**src/rtl/ser_pkg.sv**
```systemverilog
// Shared types for the serialization table walker: table entry layout and walker states.
package ser_pkg;

  localparam int ENTRY_BYTES = 16;

  typedef struct packed {
    logic [63:0] desc;
    logic [63:0] sub_addr;
  } table_entry_t;

  typedef enum logic [2:0] {
    IDLE, FETCH_LO, FETCH_HI, ISSUE, WAIT_SA, POP, DONE, ERR
  } walk_state_t;

endpackage

```
**src/rtl/ser_walk_stack.sv**
```systemverilog
// LIFO of return pointers for nested sub-tables.
// Latency: push/pop take effect on the next edge; top_dat is combinational.
// Backpressure: push ignored when full, pop ignored when empty; clr wins over both.
module ser_walk_stack #(
  parameter int DEPTH = 4,
  parameter int W     = 64,
  parameter int LW    = $clog2(DEPTH + 1),
  parameter int AW    = (DEPTH > 1) ? $clog2(DEPTH) : 1
) (
  input  logic         clk,
  input  logic         reset,
  input  logic         clr,
  input  logic         push,
  input  logic         pop,
  input  logic [W-1:0] push_dat,
  output logic [W-1:0] top_dat,
  output logic         empty,
  output logic         full
);

  logic [W-1:0]  mem [DEPTH];
  logic [LW-1:0] lvl;
  logic [LW-1:0] top_idx;

  assign empty   = (lvl == '0);
  assign full    = (lvl == LW'(DEPTH));
  assign top_idx = lvl - LW'(1);
  assign top_dat = mem[top_idx[AW-1:0]];

  always_ff @(posedge clk or negedge reset) begin
    if (!reset)                lvl <= '0;
    else if (clr)              lvl <= '0;
    else if (push && !full)    lvl <= lvl + LW'(1);
    else if (pop && !empty)    lvl <= lvl - LW'(1);
  end

  always_ff @(posedge clk) begin
    if (!clr && push && !full) mem[lvl[AW-1:0]] <= push_dat;
  end

endmodule

```
**src/rtl/ser_table_walker.sv**
```systemverilog
// Walks a nested descriptor table in DRAM and feeds each 16-byte entry to ser_aggregate.
// Latency: >= 6 cycles per entry (2 per fetch half, 1 issue, 1 handshake), +1 per stack pop.
// Backpressure: stalls in ISSUE on sa_ready low and in WAIT_SA until sa_done; SER_WALK_STATS_EN adds stats ports.
module ser_table_walker
  import ser_pkg::*;
#(
  parameter int STACK_DEPTH = 4,
  parameter int MAX_ENTRIES = 1024
) (
  input  logic             clk,
  input  logic             reset,
  input  logic             start,
  input  logic [63:0]      table_addr,
  input  logic [63:0]      obj_addr,
  output logic             busy,
  output logic             done,
  output logic             err,
  output logic             sa_en,
  output logic             sa_entry_valid,
  output logic [63:0]      sa_addr,
  output table_entry_t     sa_entry,
  input  logic             sa_done,
  input  logic             sa_ready,
  output logic [7:0]       dram_en,
  output logic             dram_rdwr,
  output logic [7:0][63:0] dram_addr,
  input  logic [7:0][7:0]  dram_data_in,
  input  logic [7:0]       dram_valid
`ifdef SER_WALK_STATS_EN
  ,
  output logic [31:0]      entries_walked,
  output logic [2:0]       max_depth
`endif
);

`ifdef SER_WALK_STATS_EN
  localparam int CW = 32;
`else
  localparam int CW = $clog2(MAX_ENTRIES + 2);
`endif

  walk_state_t    state, nxt_state;
  logic [63:0]    cur_ptr, obj_q, fetch_base, stk_top;
  table_entry_t   entry_q;
  logic [7:0][7:0] lane_dat, cap_bytes;
  logic [7:0]     lane_got, got_nxt;
  logic           fetch_req, fetch_st, fetch_cap;
  logic [CW-1:0]  cnt;
  logic           is_term, is_nested;
  logic           stk_push, stk_pop, stk_clr, stk_empty, stk_full;

  // The first cycle of each fetch half is idle so a late lane from the previous request cannot alias.
  assign fetch_st   = (state == FETCH_LO) || (state == FETCH_HI);
  assign fetch_base = cur_ptr + ((state == FETCH_HI) ? 64'd8 : 64'd0);
  assign got_nxt    = lane_got | dram_valid;
  assign fetch_cap  = fetch_st && fetch_req && (got_nxt == 8'hFF);
  always_comb begin
    for (int i = 0; i < 8; i++)
      cap_bytes[i] = dram_valid[i] ? dram_data_in[i] : lane_dat[i];
  end

  assign is_term   = (entry_q.desc == '0);
  assign is_nested = !is_term && (entry_q.sub_addr != '0);
  assign stk_clr   = (state == IDLE) && start;
  assign stk_push  = (state == WAIT_SA) && sa_done && (nxt_state == FETCH_LO) && is_nested;
  assign stk_pop   = (state == POP) && !stk_empty;

  ser_walk_stack #(.DEPTH(STACK_DEPTH), .W(64)) u_stack (
    .clk      (clk),
    .reset    (reset),
    .clr      (stk_clr),
    .push     (stk_push),
    .pop      (stk_pop),
    .push_dat (cur_ptr + 64'(ENTRY_BYTES)),
    .top_dat  (stk_top),
    .empty    (stk_empty),
    .full     (stk_full)
  );

  always_ff @(posedge clk or negedge reset) begin
    if (!reset) state <= IDLE;
    else        state <= nxt_state;
  end

  always_comb begin
    nxt_state = state;
    case (state)
      IDLE:     if (start) nxt_state = FETCH_LO;
      FETCH_LO: if (fetch_cap) nxt_state = FETCH_HI;
      FETCH_HI: if (fetch_cap) nxt_state = ISSUE;
      ISSUE:    if (sa_ready) nxt_state = WAIT_SA;
      WAIT_SA: begin
        if (sa_done) begin
          if (cnt == CW'(MAX_ENTRIES + 1))   nxt_state = ERR;
          else if (is_term)                  nxt_state = POP;
          else if (is_nested && stk_full)    nxt_state = ERR;
          else                               nxt_state = FETCH_LO;
        end
      end
      POP:      nxt_state = stk_empty ? DONE : FETCH_LO;
      DONE:     nxt_state = IDLE;
      ERR:      nxt_state = IDLE;
      default:  nxt_state = IDLE;
    endcase
  end

  always_comb begin
    busy           = (state != IDLE) && (state != DONE) && (state != ERR);
    done           = (state == DONE) || (state == ERR);
    sa_en          = (state == WAIT_SA);
    sa_entry_valid = sa_en;
    dram_en        = (fetch_st && fetch_req) ? 8'hFF : 8'h00;
    for (int i = 0; i < 8; i++)
      dram_addr[i] = fetch_st ? fetch_base + 64'(i) : 64'd0;
  end

  assign sa_addr   = obj_q;
  assign sa_entry  = entry_q;
  assign dram_rdwr = 1'b0;

  always_ff @(posedge clk or negedge reset) begin
    if (!reset) begin
      cur_ptr   <= '0;
      obj_q     <= '0;
      entry_q   <= '0;
      lane_dat  <= '0;
      lane_got  <= '0;
      fetch_req <= 1'b0;
      cnt       <= '0;
      err       <= 1'b0;
    end else begin
      if (stk_clr) begin
        cur_ptr <= table_addr;
        obj_q   <= obj_addr;
        cnt     <= '0;
        err     <= 1'b0;
      end
      if (fetch_st) begin
        if (!fetch_req) begin
          fetch_req <= 1'b1;
        end else if (fetch_cap) begin
          fetch_req <= 1'b0;
          lane_got  <= '0;
          if (state == FETCH_LO) entry_q.sub_addr <= cap_bytes;
          else                   entry_q.desc     <= cap_bytes;
        end else begin
          lane_got <= got_nxt;
          lane_dat <= cap_bytes;
        end
      end
      if ((state == ISSUE) && sa_ready) cnt <= cnt + CW'(1);
      if ((state == WAIT_SA) && sa_done) begin
        if (nxt_state == ERR)           err     <= 1'b1;
        else if (nxt_state == FETCH_LO) cur_ptr <= is_nested ? entry_q.sub_addr
                                                             : cur_ptr + 64'(ENTRY_BYTES);
      end
      if (stk_pop) cur_ptr <= stk_top;
    end
  end

`ifdef SER_WALK_STATS_EN
  logic [2:0] depth_q, max_q;

  always_ff @(posedge clk or negedge reset) begin
    if (!reset) begin
      depth_q <= '0;
      max_q   <= '0;
    end else if (stk_clr) begin
      depth_q <= '0;
      max_q   <= '0;
    end else if (stk_push) begin
      depth_q <= depth_q + 3'd1;
      if (depth_q + 3'd1 > max_q) max_q <= depth_q + 3'd1;
    end else if (stk_pop) begin
      depth_q <= depth_q - 3'd1;
    end
  end

  assign entries_walked = cnt;
  assign max_depth      = max_q;
`endif

endmodule

```
**config.mk**
```make
export PLATFORM = asap7
export DESIGN_NAME = ser_table_walker
export DESIGN_NICKNAME = d
export VERILOG_FILES = /design/src/rtl/ser_pkg.sv /design/src/rtl/ser_walk_stack.sv /design/src/rtl/ser_table_walker.sv
export SDC_FILE = /design/constraint.sdc
export NUM_CORES = 2
export LEC_CHECK = 0
export ABC_CLOCK_PERIOD_IN_PS = 1540
export BUFFER_PORTS_ARGS = -buffer_cell BUFx4_ASAP7_75t_R
export CAP_MARGIN = 10
export CELL_PAD_IN_SITES_DETAIL_PLACEMENT = 1
export CELL_PAD_IN_SITES_GLOBAL_PLACEMENT = 2
export CORE_ASPECT_RATIO = 0.9
export CORE_MARGIN = 2
export CORE_UTILIZATION = 30
export CORNER = TC
export CTS_BUF_LIST = BUFx4_ASAP7_75t_R BUFx8_ASAP7_75t_R
export CTS_CLUSTER_DIAMETER = 30
export DETAILED_ROUTE_END_ITERATION = 7
export GPL_TIMING_DRIVEN = 0
export PLACE_DENSITY_LB_ADDON = 0.1
export SLEW_MARGIN = 20
export SYNTH_ARGS = -nofsm -noshare
export SYNTH_HDL_FRONTEND = slang
export SYNTH_SLANG_ARGS = --single-unit
export TNS_END_PERCENT = 30
```
**constraint.sdc**
```tcl
# times in ps, capacitances in fF
create_clock -name clk -period 1540 [get_ports clk]
set_input_delay 462 -clock clk [delete_from_list [all_inputs] [get_ports clk]]
set_output_delay 462 -clock clk [all_outputs]
set_load 1 [all_outputs]
```
# Yosys cells after proc, flatten, opt, wreduce, memory -nomap -nowiden
# Memories as Yosys holds them, arrays and structs flattened.
# Index checks and enable logic that the tools add are counted.
totals:
  ff_bits: 347
  mem_bits_rw: 256
  in_bits: 205
  out_inout_bits: 718
  word_cells: 129
  memories: 1
classes:
  n_addsub: 12
  n_eq_ne: 14
  muxes: 47
  bitwise_logic: 3
  reduce_logical: 34
memory_table:
  columns: ["memory", "words", "width", "rd", "rd_ports_with_merged_regs", "wr", "line_no", "rtl"]
  rows:
  - ["u_stack.mem", 4, 64, 1, 0, 1, "ser_walk_stack.sv:21", "logic [W-1:0] mem [DEPTH];"]
op_table:
  columns: ["op", "count"]
  rows:
  - ["two-way mux 64 bit", 14]
  - ["adder 64 x 3 -> 64 bit, second input constant", 4]
  - ["adder 64 x 2 -> 64 bit, second input constant", 2]
  - ["two-way mux 8 bit", 10]
  - ["adder 64 x 1 -> 64 bit, second input constant", 1]
  - ["adder 64 x 4 -> 64 bit", 1]
  - ["adder 64 x 5 -> 64 bit, second input constant", 1]
  - ["zero test 64 bit", 1]
  - ["nonzero test 64 bit", 1]
  - ["two-way mux 3 bit", 12]
  - ["two-way mux 11 bit", 2]
  - ["case mux 3 bit (7 select lines)", 1]
  - ["equality test 3 bit, second input constant", 6]
  - ["logical AND 1 bit", 16]
  - ["adder 11 x 1 -> 11 bit, second input constant", 1]
  - ["equality test 11 bit, second input constant", 1]
  - ["equality test 8 bit, second input constant", 1]
  - ["OR 8 bit", 1]
  - ["AND reduction 4 bit", 2]
  - ["two-way mux 1 bit", 7]
  - ["equality test 3 x 1 -> 1 bit, second input constant", 2]
  - ["equality test 3 x 2 -> 1 bit, second input constant", 2]
  - ["zero test 3 bit", 2]
  - ["inequality test 3 bit, second input constant", 2]
  - ["other kinds (11)", 17]

# Depth between registers and ports, before layout
logic_depth:
  ltp_word: 16
  depth_mapped: 15
  ltp_nobuf: 9

# Hierarchy
# Synthesis repeated with hierarchy kept, for this count alone.
hier_totals:
  cells_unflattened: 5647
  hier_area_um2: 676.322
by_module_without_submodules:
  columns: ["mod", "instances", "cells_each", "area_per_inst_um2", "seq_area_each_um2"]
  rows:
  - ["ser_table_walker", 1, 4092, 486.826, 130.404]
  - ["ser_walk_stack", 1, 1555, 189.496, 75.787]

# Worst setup path before layout
# OpenSTA, ideal clock, no wires.
synth_path:
  path_type: "register to output"
  startpoint: "reg cur_ptr[12]"
  endpoint: "out dram_addr[367] in the netlist's numbering"
  arrival_time_ps: 532.9
  required_time_ps: 1078.0
  slack_ps: 545.1
  path_stages_with_launch: 14
  n_path_buf: 4
  cell_sequence: "DFFASRHQNx1 OR4x1 BUFx2 OR4x1 BUFx3 OR3x1 XOR2x2 BUFx2 AND2x2 AND5x1 BUFx2 AND3x1 XNOR2x2 AND2x2"
synth_lines:
  columns: ["item", "line_no", "rtl"]
  rows:
  - ["start, declared", "ser_table_walker.sv:43", "logic [63:0] cur_ptr, obj_q, fetch_base, stk_top;"]
  - ["start signal, assigned", "ser_table_walker.sv:133", "cur_ptr <= table_addr;"]
  - ["start signal, assigned", "ser_table_walker.sv:154", "else if (nxt_state == FETCH_LO) cur_ptr <= is_nested ? entry_q.sub_addr"]
  - ["start signal, assigned", "ser_table_walker.sv:157", "if (stk_pop) cur_ptr <= stk_top;"]
  - ["end, declared", "ser_table_walker.sv:26", "output logic [7:0][63:0] dram_addr,"]

==> impl_metrics.yaml <==
synth:
  synth_top_area_frac: 0.2006
  async_flop_share: 0.5755
  synth_ff_type: "DFFASRHQNx1"
  ys_seq_area_frac: 0.3145
  ys_types: 41
  yosys-top-cells-count: "599 x AO21x1, 464 x INVx1, 426 x AND2x2"
  yosys_warnings: 1
  yosys-top-cells-area: "DFFASRHQNx1 20%, DFFHQNx1 11%, AO21x1 8.0%"
  ys_ff_latch: 603
  synth_area_sq_um: 655.7
  synth_cells: 5445
  post-synth-top-count-cell: "AO21x1"
  synth_top_cell_by_area: "DFFASRHQNx1"
  syn_area_per_cell_sq_um: 0.1204
pwr:
  ir_drop_uv: 1585
  p_leak_nw: 701.0
  p_per_area_mw_per_mm2: 5175
  power.total_mw: 4.138
timing:
  period_needed_ps: 1271
  period_share: 0.8251
  whs_ps: 57.57
  relSlewSlack: 0.3228
  finalHoldViolCount: 0
  fmax_mhz: 787.0
  setup_viol: 0
  tightestPinTransition_ps: 216.7
  fin_setup_tns_ps: 0
  rsz0062_at_grt: "no"
  finalMaxSlewViolations: 0
  skew_ps: 10.84
floorplanning:
  die_area_sq_mm: 0.002576
  row_count: 163
  die_w_um: 53.28
  die_y_um: 48.35
  design.core.area_sq_mm: 0.002165
  io_pins: 923
  start_util: 0.3029
final_layout:
  layout-drive-gt1-share: 0.4247
  nets: 6996
  diodes: 0
  stdcell_count: 7260
  area_delta_synth_final_pct: 21.96
worst_setup_path:
  worstReg2RegEnd: "cur_ptr[52]"
  arrival_ps: 809
  path_class: "flip-flop to primary output"
  crit_path_max_fanout: 10
  rrSetupSlack_ps: 983
  timing.rr.start: "cur_ptr[15]"
  critPathRequiredTime_ps: 1078
  crit_chain: "OR4x1 -> OR3x1 -> BUFx3 -> OR3x1 -> OA21x2 -> OR2x2 -> BUFx2 -> OR5x1 -> OR5x1 -> BUFx3 -> OR3x1 -> OAI21x1 -> BUFx4"
  startpoint_type: "flip-flop"
  crit_slowest_cell: "DFFASRHQNx1"
  crit_top_cell: "OR3x1"
  cp_slowest_stage_delay_ps: 95
  reg2reg_depth: 11
  endpoint_kind: "primary output"
grt:
  grt_pass1_vias: 53036
  busiest_layer: "M2"
  grt_max_degree: 93
  grt-ovfl-total: 0
  grt_use_m4: 0.08715
  grt_pass1_wl_mm: 45.38
  grt_usage: 0.1559
  use_m3: 0.3010
  use_m2: 0.3406
clock_tree:
  numCtsBuffers: 82
  clock_sinks: 603
  cts_setup_buffers: 0
  cts_max_path_buffers: 3
  h-tree-depth: 3
  clk_pin_slew_ps: 16
  cts-resized-gates: 0
  cts_tree: "done"
  cts_hold_buf: 0
  root_buffer: "BUFx8"
  insertion_delay_ps: 108
detailed_routing:
  first_pass_iters: 5
  ant_nets: 0
  m4WireLength_mm: 4.889
  wl_m2_mm: 13.20
  routed_wl_mm: 35.32
  first_iter_violations: 1416
  vias: 64238
  viasPerCell: 8.848
  m3_length_mm: 15.73
  post_drt_wl_per_cell_um: 4.865
  drc_errors: 0
worst_hold_path:
  hp-start: "lane_got[3]"
  hold_class: "flip-flop to flip-flop"
  hold_path_end: "lane_got[3]"
  hold_depth: 1
status:
  status: "finished, final reports clean"
placement:
  gp_congestion: 0.6743
  post-dp-hpwl_mm: 29.07
  port_buffers: 912
  dpl.cell_count: 7115
run:
  cap_violations: 0
-- per-layer routing --
metal / vias to the layer above / part of all wire
M7: - / 0.00048
M3: 5140 / 0.45
M2: 37103 / 0.37
M1: 21013 / -
M5: 19 / 0.040
M6: 4 / 0.0014
M4: 959 / 0.14
-- per-stage QoR --
step                      area [sq um]  setup slack [ps]  utilization
after floorplan                  670.8             545.1            -
after global placement           775.8             407.5       0.3583
after detailed placement         777.7             406.0       0.3592
after CTS                        799.7             277.3       0.3694
after global routing             799.7             262.5       0.3694
final                            799.7             269.4       0.3694
-- kinds of logic (layout without fill, tap and decap cells) --
group / count (synthesis) / count (layout) / synth area share
other: 2 / 348 / 0.0001334
AOI/OAI and AO/OA: 1407 / 1407 / 0.2237
xor gates and xnor gates: 251 / 251 / 0.06142
and+or+nand+nor: 2271 / 2271 / 0.3185
DFF: 603 / 603 / 0.3145
buffers and inverters: 911 / 1972 / 0.08178
-- registers in the layout, summed over array words and instances (netlist names) --
signal,flops
u_stack.mem,256
sa_entry,128
cur_ptr,64
lane_dat,64
sa_addr,64
cnt,11
lane_got,8
state,3
u_stack.lvl,3
err,1
fetch_req,1
-- report_power, final --
| part | total [mW] | switching (mW) | internal (mW) |
|---|---|---|---|
| Sequential | 0.899 | 0.139 | 0.761 |
| Combinational | 2.80 | 1.45 | 1.35 |
| Clock | 0.438 | 0.192 | 0.246 |
-- area by class of cell --
type,instances,area [sq um]
fillers,13468,1365
tie cells,348,15.22
inverters,464,20.30
clock buffers,125,19.61
plain buffers,447,33.33
flip-flops and latches,603,206.2
repair buffers,916,94.96
multi-input cells,3929,395.8
well taps,408,11.90
clock inverters,20,2.391
-- cell usage in the layout, fill, tap and decap left out, types with 4 or more instances in the layout --
master,instances
AOI22x1,5
DFFHQNx1,256
OR4x1,141
INVx2,9
INVx3,5
DFFASRHQNx1,347
AND3x1,284
NOR3x1,32
AOI211x1,15
XOR2x2,36
AO21x1,599
AND5x1,35
NOR2x1,340
BUFx3,15
BUFx8,94
BUFx4,942
NAND2x1,397
AO32x1,29
XNOR2x2,214
TIEHIx1,347
AO31x2,9
OR3x1,281
INVx1,465
OA21x2,362
BUFx24,4
OAI21x1,93
OR5x1,44
BUFx2,424
OA31x2,16
AND4x1,124
NAND3x1,23
OR2x2,144
AOI21x1,34
BUFx6f,6
OA211x2,190
AO22x1,8
AO221x1,38
AND2x2,426
-- how the worst max path moves through the flow --
| stage | cells after the start | from | end |
|---|---|---|---|
| 6_report | 13 | cur_ptr[15] | dram_addr[255] |
| 5_1_grt | 14 | cur_ptr[22] | dram_addr[255] |
| 4_1_cts | 14 | cur_ptr[22] | dram_addr[255] |
| 3_5_place_dp | 14 | cur_ptr[22] | dram_addr[255] |
| 3_3_place_gp | 14 | cur_ptr[12] | dram_addr[255] |
| 2_1_floorplan | 13 | cur_ptr[12] | dram_addr[367] |
-- critical path: cells and delay by family, from the launching register on --
family | cells | cell delay, ps
AO/OA/AOI/OAI | 2 | 50
flip-flops | 1 | 95
AND/OR/NAND/NOR | 7 | 392
buffers and inverters | 4 | 149
Note: power is estimated with default switching activity, not from simulation.
